### src/rtl/cpu_fetch_pkg.sv
// cpu_fetch_pkg
// Shared definitions for the instruction-fetch slice: the fetch state
// encoding, default address/instruction widths, the reset PC and the
// sequential PC increment. Also provides a target-alignment helper.
package cpu_fetch_pkg;

    localparam int CPU_XLEN = 64;
    localparam int CPU_ILEN = 32;

    localparam logic [CPU_XLEN-1:0] RESET_PC_DEFAULT = 64'h0;

    // Every instruction is one 32-bit word, so sequential fetch advances by 4.
    localparam int PC_INC = 4;

    typedef enum logic [1:0] {
        IDLE,
        FETCH,
        FAULT
    } fetch_state_t;

    // A fetch target is legal only if it is word aligned.
    function automatic logic is_aligned(input logic [1:0] low_bits);
        return (low_bits == 2'b00);
    endfunction

endpackage

### src/rtl/fetch_controller_if.sv
// fetch_controller_if
// Bundles the two buses of the fetch controller:
//   - InstructionMemory bus: imem_addr (to memory), imem_instr (from memory)
//   - decode handshake: if_valid/if_pc/if_instr (to decode), if_ready (from decode)
// master = fetch controller side, slave = memory/decode side.
interface fetch_controller_if
    import cpu_fetch_pkg::*;
#(
    parameter int XLEN = CPU_XLEN,
    parameter int ILEN = CPU_ILEN
);

    logic [XLEN-1:0] imem_addr;
    logic [ILEN-1:0] imem_instr;
    logic            if_valid;
    logic            if_ready;
    logic [XLEN-1:0] if_pc;
    logic [ILEN-1:0] if_instr;

    modport master (
        output imem_addr,
        output if_valid,
        output if_pc,
        output if_instr,
        input  imem_instr,
        input  if_ready
    );

    modport slave (
        input  imem_addr,
        input  if_valid,
        input  if_pc,
        input  if_instr,
        output imem_instr,
        output if_ready
    );

endinterface

### src/rtl/fetch_controller_buffer.sv
// fetch_buffer
// Small circular FIFO of {pc, instr} pairs sitting between the instruction
// memory response and decode.
// Ports:
//   clk, reset        clock, asynchronous active-high reset
//   flush             drop all entries (wins over push and pop)
//   push, push_pc,
//   push_instr        write one entry at the tail
//   pop               remove the head entry
//   count             number of valid entries
//   empty             no valid entries
//   head_pc,
//   head_instr        contents of the head entry
module fetch_buffer
    import cpu_fetch_pkg::*;
#(
    parameter int XLEN  = CPU_XLEN,
    parameter int ILEN  = CPU_ILEN,
    parameter int DEPTH = 2,
    localparam int PW   = $clog2(DEPTH),
    localparam int CW   = PW + 1
) (
    input  logic            clk,
    input  logic            reset,
    input  logic            flush,
    input  logic            push,
    input  logic [XLEN-1:0] push_pc,
    input  logic [ILEN-1:0] push_instr,
    input  logic            pop,
    output logic [CW-1:0]   count,
    output logic            empty,
    output logic [XLEN-1:0] head_pc,
    output logic [ILEN-1:0] head_instr
);

    logic [XLEN-1:0] pc_mem    [DEPTH];
    logic [ILEN-1:0] instr_mem [DEPTH];
    logic [PW-1:0]   rd_ptr;
    logic [PW-1:0]   wr_ptr;

    // Storage is cleared on reset so the head reads as zero until the
    // first real entry arrives. DEPTH is a power of two, so the pointers
    // wrap naturally. The controller's credit check guarantees push never
    // lands on a full buffer and pop is only requested when non-empty.
    always_ff @(posedge clk or posedge reset) begin
        if (reset) begin
            for (int i = 0; i < DEPTH; i++) begin
                pc_mem[i]    <= '0;
                instr_mem[i] <= '0;
            end
            rd_ptr <= '0;
            wr_ptr <= '0;
            count  <= '0;
        end else if (flush) begin
            rd_ptr <= '0;
            wr_ptr <= '0;
            count  <= '0;
        end else begin
            if (push) begin
                pc_mem[wr_ptr]    <= push_pc;
                instr_mem[wr_ptr] <= push_instr;
                wr_ptr            <= wr_ptr + 1'b1;
            end
            if (pop) begin
                rd_ptr <= rd_ptr + 1'b1;
            end
            case ({push, pop})
                2'b10:   count <= count + 1'b1;
                2'b01:   count <= count - 1'b1;
                default: count <= count;
            endcase
        end
    end

    assign empty      = (count == '0);
    assign head_pc    = pc_mem[rd_ptr];
    assign head_instr = instr_mem[rd_ptr];

endmodule

### src/rtl/fetch_controller.sv
// fetch_controller
// Instruction-fetch sequencer. Owns the fetch PC, issues one address per
// cycle to a synchronous instruction memory (one-cycle read latency),
// buffers the returned words and presents {pc, instr} to decode over a
// valid/ready handshake. Redirects flush everything in flight; misaligned
// targets park the sequencer in FAULT until an aligned redirect arrives.
// Ports:
//   clk, reset        clock, asynchronous active-high reset
//   start             leave IDLE and begin fetching from the current pc
//   redirect_valid,
//   redirect_pc       taken branch/jump and its target
//   fault, fault_pc   misaligned-target trap and the offending target
//   bus (master)      imem_addr/imem_instr and if_valid/if_ready/if_pc/if_instr
module fetch_controller
    import cpu_fetch_pkg::*;
#(
    parameter int              XLEN      = CPU_XLEN,
    parameter int              ILEN      = CPU_ILEN,
    parameter logic [XLEN-1:0] RESET_PC  = RESET_PC_DEFAULT,
    parameter int              BUF_DEPTH = 2
) (
    input  logic               clk,
    input  logic               reset,
    input  logic               start,
    input  logic               redirect_valid,
    input  logic [XLEN-1:0]    redirect_pc,
    output logic               fault,
    output logic [XLEN-1:0]    fault_pc,
    fetch_controller_if.master bus
);

    localparam int CW = $clog2(BUF_DEPTH) + 1;

    fetch_state_t    state, state_next;
    logic [XLEN-1:0] pc, pc_next;
    logic            inflight, inflight_next;
    logic [XLEN-1:0] inflight_pc, inflight_pc_next;
    logic [XLEN-1:0] fault_pc_next;

    logic            pop_req;
    logic            buf_push;
    logic            buf_pop;
    logic [CW-1:0]   buf_count;
    logic            buf_empty;
    logic [CW:0]     credit_used;
    logic            target_ok;

    fetch_buffer #(
        .XLEN  (XLEN),
        .ILEN  (ILEN),
        .DEPTH (BUF_DEPTH)
    ) u_buffer (
        .clk        (clk),
        .reset      (reset),
        .flush      (redirect_valid),
        .push       (buf_push),
        .push_pc    (inflight_pc),
        .push_instr (bus.imem_instr),
        .pop        (buf_pop),
        .count      (buf_count),
        .empty      (buf_empty),
        .head_pc    (bus.if_pc),
        .head_instr (bus.if_instr)
    );

    // A redirect flushes the buffer, so neither the returning word nor the
    // decode handshake may touch it in that cycle.
    assign pop_req  = bus.if_valid & bus.if_ready;
    assign buf_pop  = pop_req & ~redirect_valid;
    assign buf_push = inflight & ~redirect_valid;

    // Slots already spoken for: buffered entries plus the word still in the
    // memory pipe, minus the one decode takes this cycle. Issuing only while
    // this is below the depth means a response always has a slot waiting.
    assign credit_used = {1'b0, buf_count}
                       + {{CW{1'b0}}, inflight}
                       - {{CW{1'b0}}, pop_req};

    assign target_ok = is_aligned(redirect_pc[1:0]);

    // State and fetch-pipeline registers.
    always_ff @(posedge clk or posedge reset) begin
        if (reset) begin
            state       <= IDLE;
            pc          <= RESET_PC;
            inflight    <= 1'b0;
            inflight_pc <= '0;
            fault_pc    <= '0;
        end else begin
            state       <= state_next;
            pc          <= pc_next;
            inflight    <= inflight_next;
            inflight_pc <= inflight_pc_next;
            fault_pc    <= fault_pc_next;
        end
    end

    // Next-state logic. A redirect always wins over issue. In IDLE a
    // redirect only preloads the pc; a misaligned target there is simply
    // not loaded, since nothing is being fetched that could trap.
    // inflight defaults low so it is set only in the cycle an address issues.
    always_comb begin
        state_next       = state;
        pc_next          = pc;
        inflight_next    = 1'b0;
        inflight_pc_next = inflight_pc;
        fault_pc_next    = fault_pc;

        case (state)
            IDLE: begin
                if (redirect_valid) begin
                    if (target_ok) begin
                        pc_next = redirect_pc;
                    end
                end else if (start) begin
                    state_next = FETCH;
                end
            end

            FETCH: begin
                if (redirect_valid) begin
                    if (target_ok) begin
                        pc_next = redirect_pc;
                    end else begin
                        state_next    = FAULT;
                        fault_pc_next = redirect_pc;
                    end
                end else if (credit_used < (CW+1)'(BUF_DEPTH)) begin
                    inflight_next    = 1'b1;
                    inflight_pc_next = pc;
                    pc_next          = pc + XLEN'(PC_INC);
                end
            end

            FAULT: begin
                if (redirect_valid) begin
                    if (target_ok) begin
                        pc_next    = redirect_pc;
                        state_next = FETCH;
                    end else begin
                        fault_pc_next = redirect_pc;
                    end
                end
            end

            default: begin
                state_next = IDLE;
            end
        endcase
    end

    // The memory address is the pc register itself, never a combinational
    // function of this cycle's inputs.
    assign bus.imem_addr = pc;
    assign bus.if_valid  = ~buf_empty;
    assign fault         = (state == FAULT);

endmodule

### src/flat_wrapper.sv
// flat-port wrapper written by rule: the top's interface ports become plain ports
module fetch_controller_flat import cpu_fetch_pkg::*;
#(
    parameter int              XLEN      = CPU_XLEN,
    parameter int              ILEN      = CPU_ILEN,
    parameter logic [XLEN-1:0] RESET_PC  = RESET_PC_DEFAULT,
    parameter int              BUF_DEPTH = 2
)
  (clk, reset, start, redirect_valid, redirect_pc, fault, fault_pc, bus_imem_addr, bus_if_valid, bus_if_pc, bus_if_instr, bus_imem_instr, bus_if_ready);
  fetch_controller_if #(.XLEN(XLEN), .ILEN(ILEN)) bus_i ();
  input  logic clk;
  input  logic reset;
  input  logic start;
  input  logic redirect_valid;
  input  logic [XLEN-1:0] redirect_pc;
  output logic fault;
  output logic [XLEN-1:0] fault_pc;
  output wire logic [$bits(bus_i.imem_addr)-1:0] bus_imem_addr;
  output wire logic [$bits(bus_i.if_valid)-1:0] bus_if_valid;
  output wire logic [$bits(bus_i.if_pc)-1:0] bus_if_pc;
  output wire logic [$bits(bus_i.if_instr)-1:0] bus_if_instr;
  input wire logic [$bits(bus_i.imem_instr)-1:0] bus_imem_instr;
  input wire logic [$bits(bus_i.if_ready)-1:0] bus_if_ready;
  assign bus_imem_addr = bus_i.imem_addr;
  assign bus_if_valid = bus_i.if_valid;
  assign bus_if_pc = bus_i.if_pc;
  assign bus_if_instr = bus_i.if_instr;
  assign bus_i.imem_instr = bus_imem_instr;
  assign bus_i.if_ready = bus_if_ready;
  fetch_controller #(.XLEN(XLEN), .ILEN(ILEN), .RESET_PC(RESET_PC), .BUF_DEPTH(BUF_DEPTH)) u_core (.clk(clk), .reset(reset), .start(start), .redirect_valid(redirect_valid), .redirect_pc(redirect_pc), .fault(fault), .fault_pc(fault_pc), .bus(bus_i));
endmodule
### config.mk
export PLATFORM = asap7
export DESIGN_NAME = fetch_controller_flat
export DESIGN_NICKNAME = d
export VERILOG_FILES = /design/src/rtl/cpu_fetch_pkg.sv /design/src/rtl/fetch_controller_if.sv /design/src/rtl/fetch_controller_buffer.sv /design/src/rtl/fetch_controller.sv /design/src/flat_wrapper.sv
export SDC_FILE = /design/constraint.sdc
export NUM_CORES = 1
export LEC_CHECK = 0
export ABC_AREA = 0
export BUFFER_PORTS_ARGS = -buffer_cell BUFx4_ASAP7_75t_R
export CAP_MARGIN = 20
export CORE_AREA = 1.2 1.2 30 30.2
export CORNER = TC
export DETAILED_ROUTE_END_ITERATION = 16
export DIE_AREA = 0 0 31.2 31.4
export HOLD_SLACK_MARGIN = 8.0
export MAX_ROUTING_LAYER = M5
export RECOVER_POWER = 25
export SLEW_MARGIN = 20
export SYNTH_ARGS = -nofsm -noshare
export SYNTH_HDL_FRONTEND = slang
export SYNTH_SLANG_ARGS = --single-unit
### constraint.sdc
# times in ps, capacitances in fF
create_clock -name clk -period 1490 [get_ports clk]
set_clock_uncertainty 20 [all_clocks]
set_input_delay 298 -clock clk [delete_from_list [all_inputs] [get_ports clk]]
set_output_delay 298 -clock clk [all_outputs]
set_load 2 [all_outputs]
# ---- Word level (Yosys, flattened, before mapping)
# Cells that the tools add are included.
# Widths: inputs -> output; s select.
dict set report classes {
  eq_ne 12
  bitwise 8
  muxes 33
  n_lt_le_gt_ge 4
  reduce_logical 15
  add_sub_neg 7
}
# op n
set ops {}
lappend ops {{$mux 64} 8}
lappend ops {{$bwmux 128} 1}
lappend ops {{$mux 32} 4}
lappend ops {{$pmux 64 s2} 1}
lappend ops {{$add 64x3->64 const B} 1}
lappend ops {{$bwmux 64} 1}
lappend ops {{$demux 64 s1} 1}
lappend ops {{$demux 32 s1} 1}
lappend ops {{$mux 2} 7}
lappend ops {{$ne 2x2->1 const B} 5}
lappend ops {{$reduce_and 3->1} 3}
lappend ops {{$mux 1} 7}
lappend ops {{$logic_not 2->1} 3}
lappend ops {{$pmux 2 s3} 1}
lappend ops {{$reduce_and 6->1} 1}
lappend ops {{$reduce_bool 2->1} 3}
lappend ops {{$eq 2x1->1 const B} 2}
lappend ops {{$eq 2x2->1 const B} 2}
lappend ops {{$ge 2x2->1 const B} 2}
lappend ops {{$ne 2x1->1 const B} 2}
lappend ops {{$not 1->2} 2}
lappend ops {{$pmux 2 s2} 1}
lappend ops {{$reduce_or 2->1} 2}
lappend ops {{$add 2x1->3} 1}
lappend ops {{other kinds (12)} 17}
dict set report word_totals {
  wordCells 91
  ff_bits 391
  input_bits 101
  out_inout_bits 226
}

# ---- Depth between registers and ports, before layout
# Gate-level depths: netlist of the first run.
dict set report depth {
  depth_word 8
  ltp_mapped 9
}

# ---- By module
# From an unflattened synthesis of the first run, not the netlist that was laid out.
dict set report hier_totals {
  cells_unflattened 2051
  area_unflattened_um2 294.662
}
# module cells_each n_inst area_per_inst_um2
set modules_own_cells {}
lappend modules_own_cells {fetch_controller 1095 1 149.737}
lappend modules_own_cells {fetch_buffer 956 1 144.925}

# ---- Worst setup path before layout of the first run
# Ideal clock, no wire load.
dict set report synth_path {
  path_kind {input -> register}
  from {input bus_if_ready}
  to {register u_core.pc[54] (netlist: u_core.bus.imem_addr[54])}
  arrival_ps 525.3
  setup_slack_ps 936.2
  path_buffers 2
  stages 7
  required_time_ps 1461.5
  cell_sequence {BUFx2 AO21x1 AOI211x1 OR3x1 BUFx2 AO221x1 OA211x2}
}
dict set report synth_between {
  elab_chain_len 5
}
# element line_no
set synth_lines {}
lappend synth_lines {{start: declaration} flat_wrapper.sv:23} ;# input wire logic [$bits(bus_i.if_ready)-1:0] bus_if_ready;
lappend synth_lines {{$and 1x1->1} fetch_controller.sv:68} ;# assign pop_req = bus.if_valid & bus.if_ready;
lappend synth_lines {{$sub 3x1->3} fetch_controller.sv:77} ;# - {{CW{1'b0}}, pop_req};
lappend synth_lines {{$lt 3x2->1} fetch_controller.sv:128} ;# end else if (credit_used < (CW+1)'(BUF_DEPTH)) begin
lappend synth_lines {{$ne 3x2->1 (no line)} n/a}
lappend synth_lines {{$reduce_and 3->1 (no line)} n/a}
lappend synth_lines {{end signal: assignment} fetch_controller.sv:91} ;# pc <= pc_next;
lappend synth_lines {{end: declaration} fetch_controller.sv:35} ;# logic [XLEN-1:0] pc, pc_next;
# No other way between the ends.
# A chain may end at the register's enable or synchronous reset.

# ---- Final worst setup path of the first run
dict set report layout_path {
  from {register u_core.u_buffer.rd_ptr}
  to {output bus_if_instr[4]}
}
dict set report layout_between {
  elab_chain_len 4
}
# element line_no
set layout_lines {}
lappend layout_lines {{start: declaration} fetch_controller_buffer.sv:38} ;# logic [PW-1:0] rd_ptr;
lappend layout_lines {{start signal: assignment} fetch_controller_buffer.sv:65} ;# rd_ptr <= rd_ptr + 1'b1;
lappend layout_lines {{$not 1->2 (implied by the code)} fetch_controller_buffer.sv:77} ;# assign head_instr = instr_mem[rd_ptr];
lappend layout_lines {{$mux 32 (implied by the code) (3 in a row)} fetch_controller_buffer.sv:77}
lappend layout_lines {{end: declaration} flat_wrapper.sv:21} ;# output wire logic [$bits(bus_i.if_instr)-1:0] bus_if_instr;
# No other way between the ends. The select of a mux whose other input is x is not followed.

==> qor.csv, run 1 <==
metric,value,unit
clock latency on the worst-skew pair,100,ps
clock root buffer master,BUFx8,
Final Cycle Share,56.1,%
asr flop ratio synth,100,%
die width,31.2,um
crit path max fanout,67,
Post-Syn Instances,1979,
Final setup violation count,0,
share of the yosys chip area belonging to registers,51.5,%
Yosys cell types,33,
"area leader, netlist",DFFASRHQNx1,
first-pass GRT wire length,10.9,mm
fin crit period,836,ps
n_diodes,0,
R2R Setup Slk,944,ps
CTS Buffer Depth,3,
initial DRC count,508,
layout cell share with drive strength beyond 1,34.5,%
total negative slack,0,ps
Main synth FF type,DFFASRHQNx1,
Max Cap Viol,1,
clk slew on worst S/H paths,16,ps
status,"complete, but fails checks",
Mapped Area,288,um2
die area,980,um2
Power Total,1.55,mW
vias in the first global route,18300,
RR Startpoint,u_core.inflight,
"Slew Viols, Final",248,
Area Growth Syn to Fin,21.2,%
RSZ-0062 raised after global routing,no,
global placer's final weighted congestion,0.624,
CP Capture Type,output port,
hold slack final,37.6,ps
fin util,42.4,%
cell family with most CP delay,buffers and inverters,
Routed WL per cell,2.53,um
Port Buffers,326,
syn_area_per_cell,0.145,um2
CP max stage delay,108,ps
Slew HR,-124,%
H-tree lvl count,1,
Worst EP required,1172,ps
worst vdd ir,1.38,mV
Routed Antenna Nets,0,
Worst setup SP type,flop,
cells resized by post-CTS repair,0,
Hold Crit Start,u_core.u_buffer.pc_mem[121],
largest cells by area after synthesis,"DFFASRHQNx1, OA21x2, NAND2x1, INVx1, BUFx2",
vias,20600,
Critical-path top delay cell,BUFx3,
"Setup Fix Bufs, Post-CTS",0,
CP cell instances,BUFx3 -> BUFx3 -> OA21x2 -> BUFx4,
CTS tree,built,
residual DRC count,0,
Core Area,822,um2
Leak,255,nW
top cell type's share of synthesized area,51.5,%
grt ovf,0,
final hold vios,0,
f_max,1200,MHz
synth warn,1,
final net count,2715,
total CTS buffers,23,
die height,31.4,um
worst min-delay path class,reg2reg,
cell seen most often among critical-path stages,BUFx3,
Total GRT Usage,11.4,%
worst setup path start,u_core.u_buffer.rd_ptr,
Hold Buf Count CTS,0,
number of synthesized register bits,391,
IO Pins,327,
row cnt,106,
CP arrival,518,ps
WP buf/inv,3,
# clock sinks,391,
critical path class,reg2out,
Worst Tran Pin Value,718,ps
final wirelength,7.33,mm
starting density of the core,35.0,%
first-pass iteration count of the detailed router,4,
Final HPWL DP,5.20,mm
violated checks,"max-capacitance violations, max-slew violations",
largest net degree at the start of global routing,159,
Pwr Density,4430,nW/um2
drt via density,7.11,
[cell families after synthesis]
family / Yosys count / share of synthesized area, %
buffers and inverters: 384 / 7.26
other: 1 / 0.0152
XOR/XNOR: 2 / 0.111
AO/OA/AOI/OAI: 614 / 22.7
flip-flops: 391 / 51.5
AND/OR/NAND/NOR: 587 / 18.4
[routing by layer]
layer  part of all wire, %  vias up  global-route usage (%)  wire [um]
M6                       0        0                       -          0
M7                       0        -                       -          0
M4                      10      201                    2.63        767
M3                      45     1286                    16.3       3320
M5                     2.7        0                    1.48        196
M1                       -     7364                       -          -
M2                      41    11700                    22.6       3040
[final timing paths]
kind                                                      end  depth (start not counted)
worst max-delay path                          bus_if_instr[4]                          4
worst min-delay path              u_core.u_buffer.pc_mem[121]                          1
worst max register to register  u_core.u_buffer.instr_mem[16]                          6
worst min register to register    u_core.u_buffer.pc_mem[121]                          1
max in group asynchronous          u_core.u_buffer.pc_mem[78]                          3
min in group asynchronous          u_core.u_buffer.pc_mem[10]                          2
[flip-flops by register name, indices dropped and copies added (netlist names), 2 cells and up]
register                   flops
u_core.state                   2
u_core.u_buffer.pc_mem       128
u_core.bus.imem_addr          64
u_core.u_buffer.count          2
u_core.u_buffer.instr_mem     64
u_core.fault_pc               64
u_core.inflight_pc            64
[final cells by class]
type                       count  area, um2
tap                          266       7.76
sequential                   391        148
tie                          391       17.1
fill                        4075        473
clock buffer                  33       8.37
clock inverter                 4      0.350
multi-input combinational   1203        119
inverter                     249       10.9
timing repair buffer         355       37.5
[stage by stage]
stage,setup WS (ps),instance area (um2),instances
3_5_place_dp,755,338,2848
2_1_floorplan,83.9,305,2369
6_report,654,349,2892
5_1_grt,632,349,2892
4_1_cts,668,347,2885
3_3_place_gp,758,338,2846
[synthesized netlist by cell type, drive strengths merged, types with 2 or more instances]
cell and number:
AO21 62, OR5 15, NOR2 18, OAI21 17
BUF 135, AND2 75, OA21 383, OA211 9
AO32 29, AND3 16, OR4 35, OR2 44
DFFASRHQN 391, OAI22 6, NAND2 328, AOI21 71
AOI221 2, AO22 20, AO221 5, NOR3 6
OR3 43, INV 249, AOI22 8, NAND3 3
AND4 3
[power breakdown]
group / leakage, nW / internal (mW) / switching [mW]
Combinational: 172 / 0.371 / 0.314
Sequential: 70.0 / 0.512 / 0.122
Clock: 13.3 / 0.118 / 0.109
Total: 255 / 1.00 / 0.545
[layout by cell type, fill, tap and decap left out, types with 15 or more instances in the layout]
master	netlist	layout
DFFASRHQNx1	391	391
TIEHIx1	1	391
OA21x2	383	383
NAND2x1	328	328
BUFx4	0	326
INVx1	249	249
AND2x2	75	75
AOI21x1	71	71
AO21x1	62	62
OR2x2	44	44
OR3x1	43	43
OR4x1	35	35
AO32x1	29	29
BUFx16f	0	23
AO22x1	20	20
NOR2x1	18	18
OAI21x1	17	17
AND3x1	16	16
OR5x1	15	15
(Power assumes the default switching activity.)
==> inputs of run 2 (changes only) <==
Settings changed: ABC_AREA 0 to 1, CORE_AREA 1.2 1.2 30 30.2 to 1.2 1.2 30.9 31.1, DIE_AREA 0 0 31.2 31.4 to 0 0 32.1 32.3.
Clock period 1490 ps to 860 ps, I/O delays scaled along.
==> qor.csv, run 2 <==
metric,value,unit
Post-Syn Instances,2268,
largest cells by area after synthesis,"DFFASRHQNx1, NOR2x1, AO21x1, NAND2x1, INVx1",
Main synth FF type,DFFASRHQNx1,
total CTS buffers,24,
worst min-delay path class,reg2reg,
# clock sinks,391,
WP buf/inv,4,
Reg2Reg Capture Point,u_core.bus.imem_addr[43],
Worst Tran Pin Value,633,ps
most frequent cell after synthesis,NOR2x1,
die area,1040,um2
Critical-path top delay cell,DFFASRHQNx1,
Routed Antenna Nets,0,
layout cell share with drive strength beyond 1,19.8,%
clock root buffer master,BUFx8,
violated checks,"max-capacitance violations, max-slew violations",
DP Area,357,um2
critical path class,reg2out,
Mapped Area,306,um2
Final HPWL DP,5.64,mm
"Setup Fix Bufs, Post-CTS",0,
crit path max fanout,75,
residual DRC count,0,
DP Worst Slack,266,ps
CTS tree,built,
CP arrival,470,ps
total negative slack,0,ps
fin crit period,662,ps
n_diodes,0,
Leak,247,nW
final wirelength,7.67,mm
"commonest non-fill, non-tap cells in the layout","NOR2x1, DFFASRHQNx1, TIEHIx1, AO21x1, BUFx4",
asr flop ratio synth,100,%
R2R Setup Slk,372,ps
grt ovf,0,
die height,32.3,um
synth cell count leaders,"NOR2x1, DFFASRHQNx1, AO21x1",
cells resized by post-CTS repair,0,
Hold Crit Start,u_core.bus.imem_addr[0],
starting density of the core,34.8,%
vias in the first global route,19500,
Pwr Density,8350,nW/um2
cell family with most CP delay,buffers and inverters,
final instance area,371,um2
CP max stage delay,81,ps
Top reg by flops,u_core.u_buffer.pc_mem,
Final setup violation count,0,
"Slew Viols, Final",140,
CP cell instances,BUFx10 -> BUFx24 -> BUFx24 -> NAND2x1 -> OA21x2 -> BUFx4,
Max Cap Viol,1,
Worst setup SP type,flop,
Reg2Reg Depth,8,
status,"complete, but fails checks",
Final Cycle Share,76.9,%
worst hold path cell count,1,
f_max,1510,MHz
drt via density,6.71,
RSZ-0062 raised after global routing,no,
clock latency on the worst-skew pair,102,ps
IO Pins,327,
Power Total,3.10,mW
die width,32.1,um
clk slew on worst S/H paths,17,ps
H-tree lvl count,1,
final instance count without filler cells,3211,
Total GRT Usage,11.3,%
first-pass iteration count of the detailed router,6,
top cell type's share of synthesized area,48.4,%
"commonest non-fill, non-tap cell in the layout",NOR2x1,
share of the yosys chip area belonging to registers,48.4,%
max FFs per register,128,
Port Buffers,326,
Slew HR,-97.9,%
fin util,42.2,%
final hold vios,0,
worst vdd ir,2.33,mV
CTS Buffer Depth,3,
Routed WL per cell,2.39,um
hold slack final,39.1,ps
Yosys cell types,33,
CP Capture Type,output port,
RR Startpoint,u_core.state[1],
Hold Buf Count CTS,0,
Hold Path Sink,u_core.bus.imem_addr[0],
Cells after DPL,3156,
syn_area_per_cell,0.135,um2
number of synthesized register bits,391,
Area Growth Syn to Fin,21.3,%
"area leader, netlist",DFFASRHQNx1,
synth warn,1,
Worst EP required,668,ps
largest net degree at the start of global routing,159,
final net count,3018,
Core Area,880,um2
Final WS setup,198,ps
row cnt,110,
initial DRC count,521,
first-pass GRT wire length,11.4,mm
vias,21500,
cell seen most often among critical-path stages,BUFx24,
global placer's final weighted congestion,0.635,
run 2: cell types whose count changed after synthesis, moves of 30 or more:
cell     delta
OR4x1      -33
INVx1      +66
BUFx2      -36
AND2x2     -30
NOR2x1    +448
NAND2x1    -96
OA21x2    -272
AO21x1    +299
OR2x2      -43
run 2: routing by layer:
| layer | global-route usage (%) | routed length [um] | vias to the layer above |
|---|---|---|---|
| M1 | - | - | 8000 |
| M2 | 21.9 | 3130 | 12100 |
| M3 | 16.7 | 3510 | 1223 |
| M4 | 2.67 | 829 | 212 |
| M5 | 1.38 | 202 | 0 |
| M6 | - | 0 | 0 |
| M7 | - | 0 | - |
run 2: cell type report:
class,instances,area [um2]
fillers,4441,509
flip-flops and latches,391,148
multi-input cells,1434,134
repair buffers,355,39.4
tie cells,391,17.1
inverters,320,14.1
clock buffers,37,9.20
well taps,276,8.05
clock inverters,7,0.889
run 2: power breakdown:
part	internal (mW)	leakage, nW	switching (mW)
logic	0.761	165	0.770
clock network	0.225	14.9	0.198
registers	0.903	67.2	0.243
run 2: kinds of logic (layout without fill, tap and decap cells):
logic type	count (synthesis)	after routing	synth area share (%)
simple gates	809	809	23.7
compound gates	619	619	19.9
buf+inv	442	719	7.66
flops	391	391	48.4
xor+xnor	6	6	0.319
other cells	1	391	0.0143
run 2: worst max path at each step:
stage | cells after the start | start | slack [ps] | endpoint
6_report | 6 | u_core.u_buffer.rd_ptr | 198 | bus_if_pc[0]
2_1_floorplan | 1 | reset | 132 | u_core.bus.imem_addr[0]
3_3_place_gp | 8 | redirect_valid | 270 | u_core.bus.imem_addr[41]
3_5_place_dp | 8 | redirect_valid | 266 | u_core.bus.imem_addr[37]
5_1_grt | 6 | u_core.u_buffer.rd_ptr | 202 | bus_if_pc[0]
4_1_cts | 5 | u_core.u_buffer.rd_ptr | 225 | bus_if_instr[24]
==> inputs of run 3 (changes only) <==
Clock period 860 ps to 570 ps, I/O delays scaled along.
==> qor.csv, run 3 (synthesis gave the netlist of run 2 again) <==
metric,value,unit
Top reg by flops,u_core.u_buffer.pc_mem,
die height,32.3,um
DRT M2 WL,3.18,mm
status,"complete, but fails checks",
final net count,3020,
Core Area,880,um2
initial DRC count,511,
first-pass GRT wire length,11.4,mm
largest net degree at the start of global routing,121,
row cnt,110,
starting density of the core,34.8,%
CP Capture Type,output port,
Worst Tran Pin Value,495,ps
critical path class,reg2out,
CTS Buffer Depth,3,
DP Worst Slack,99.6,ps
final hold vios,0,
WL M3,3.49,mm
Hold Buf Count CTS,0,
Final WS setup,59.5,ps
M4 WL,778,um
"Slew Viols, Final",53,
total CTS buffers,24,
CP cell instances,BUFx6f -> NAND2x1 -> OA21x2 -> BUFx4,
hold slack final,23.0,ps
first-pass iteration count of the detailed router,3,
Final Cycle Share,89.6,%
Port Buffers,326,
storage element area,148,um2
multi-input combinational cell area,134,um2
layout cell share with drive strength beyond 1,19.8,%
grt ovf,0,
"Setup Fix Bufs, Post-CTS",0,
Fillers,4445,
drt via density,6.66,
Routed WL per cell,2.39,um
global placer's final weighted congestion,0.661,
worst min-delay path class,in2reg,
crit path max fanout,80,
clock latency on the worst-skew pair,100,ps
total negative slack,0,ps
Worst setup SP type,flop,
Worst EP required,436,ps
n_diodes,0,
# clock sinks,391,
clock root buffer master,BUFx8,
CP arrival,377,ps
"commonest non-fill, non-tap cell in the layout",NOR2x1,
Final HPWL DP,5.73,mm
IO Pins,327,
die area,1040,um2
die width,32.1,um
violated checks,"max-capacitance violations, max-slew violations",
clk slew on worst S/H paths,18,ps
final wirelength,7.68,mm
CTS tree,built,
worst vdd ir,4.99,mV
RSZ-0062 raised after global routing,no,
Max Cap Viol,1,
Routed Antenna Nets,0,
cells resized by post-CTS repair,0,
Total GRT Usage,11.3,%
Pwr Density,12600,nW/um2
Area Growth Syn to Fin,20.8,%
CP max stage delay,77,ps
H-tree lvl count,1,
vias in the first global route,19300,
max FFs per register,128,
Critical-path top delay cell,DFFASRHQNx1,
Slew HR,-54.8,%
vias,21400,
Final setup violation count,0,
residual DRC count,0,
fin crit period,511,ps
f_max,1960,MHz
"commonest non-fill, non-tap cells in the layout","NOR2x1, DFFASRHQNx1, TIEHIx1, AO21x1, BUFx4",
Leak,243,nW
-- run 3: changes by cell type in the layout (fill, tap and decap cells not counted), moves of 2 or more --
cell,delta
INVx6,+3
BUFx3,+4
BUFx16f,-2
BUFx24,-4
BUFx8,-2
BUFx10,+4
-- run 3: final timing paths --
check                                         from  slack (ps)  cells past startpoint                             to
min in group asynchronous                    reset         135                      3  u_core.u_buffer.instr_mem[27]
hold / removal                      redirect_pc[7]          23                      2             u_core.fault_pc[7]
setup / recovery            u_core.u_buffer.rd_ptr          59                      4                  bus_if_pc[49]
max in group asynchronous                    reset          77                      5            u_core.fault_pc[49]
hold reg to reg            u_core.bus.imem_addr[1]          41                      1        u_core.bus.imem_addr[1]
setup reg to reg                   u_core.state[0]         132                      8       u_core.bus.imem_addr[40]
-- run 3: layer usage --
layer,GRT usage [%],vias up,share of wire (%)
M7,-,-,0
M6,-,0,0
M5,1.52,0,3.0
M4,2.47,208,10
M3,16.5,1219,45
M2,22.2,12000,41
M1,-,8003,-
-- run 3: worst max-delay path, delay by kind of cell (launching register included) --
family | cells | cell delay (ps)
buffers and inverters | 2 | 68
and+or+nand+nor | 1 | 44
DFF | 1 | 77
AOI/OAI and AO/OA | 1 | 29
-- run 3: per-stage QoR --
stage                     utilization (%)  std cells  cell area (um2)  power [mW]
after detailed placement             40.8       3166              359        4.04
final                                42.0       3212              370        4.66
after CTS                            41.9       3209              369        4.68
after floorplan                         -       2658              323        3.34
after global routing                 42.0       3212              370        4.84
after global placement               40.8       3166              359        4.01
-- run 3: area by class of cell --
| cell class | count | share of cell area, % |
|---|---|---|
| Clock buffer | 35 | 2.46 |
| Clock inverter | 8 | 0.288 |
| Inverter | 320 | 3.81 |
| Multi-Input combinational cell | 1434 | 36.3 |
| Sequential cell | 391 | 40.1 |
| Tap cell | 276 | 2.18 |
| Tie cell | 391 | 4.62 |
| Timing Repair Buffer | 357 | 10.2 |
-- run 3: power breakdown --
part	leakage (nW)	internal [mW]	switching (mW)
sequential	67.2	1.36	0.371
combinational	161	1.13	1.15
clock	15.1	0.342	0.305
total	243	2.83	1.83
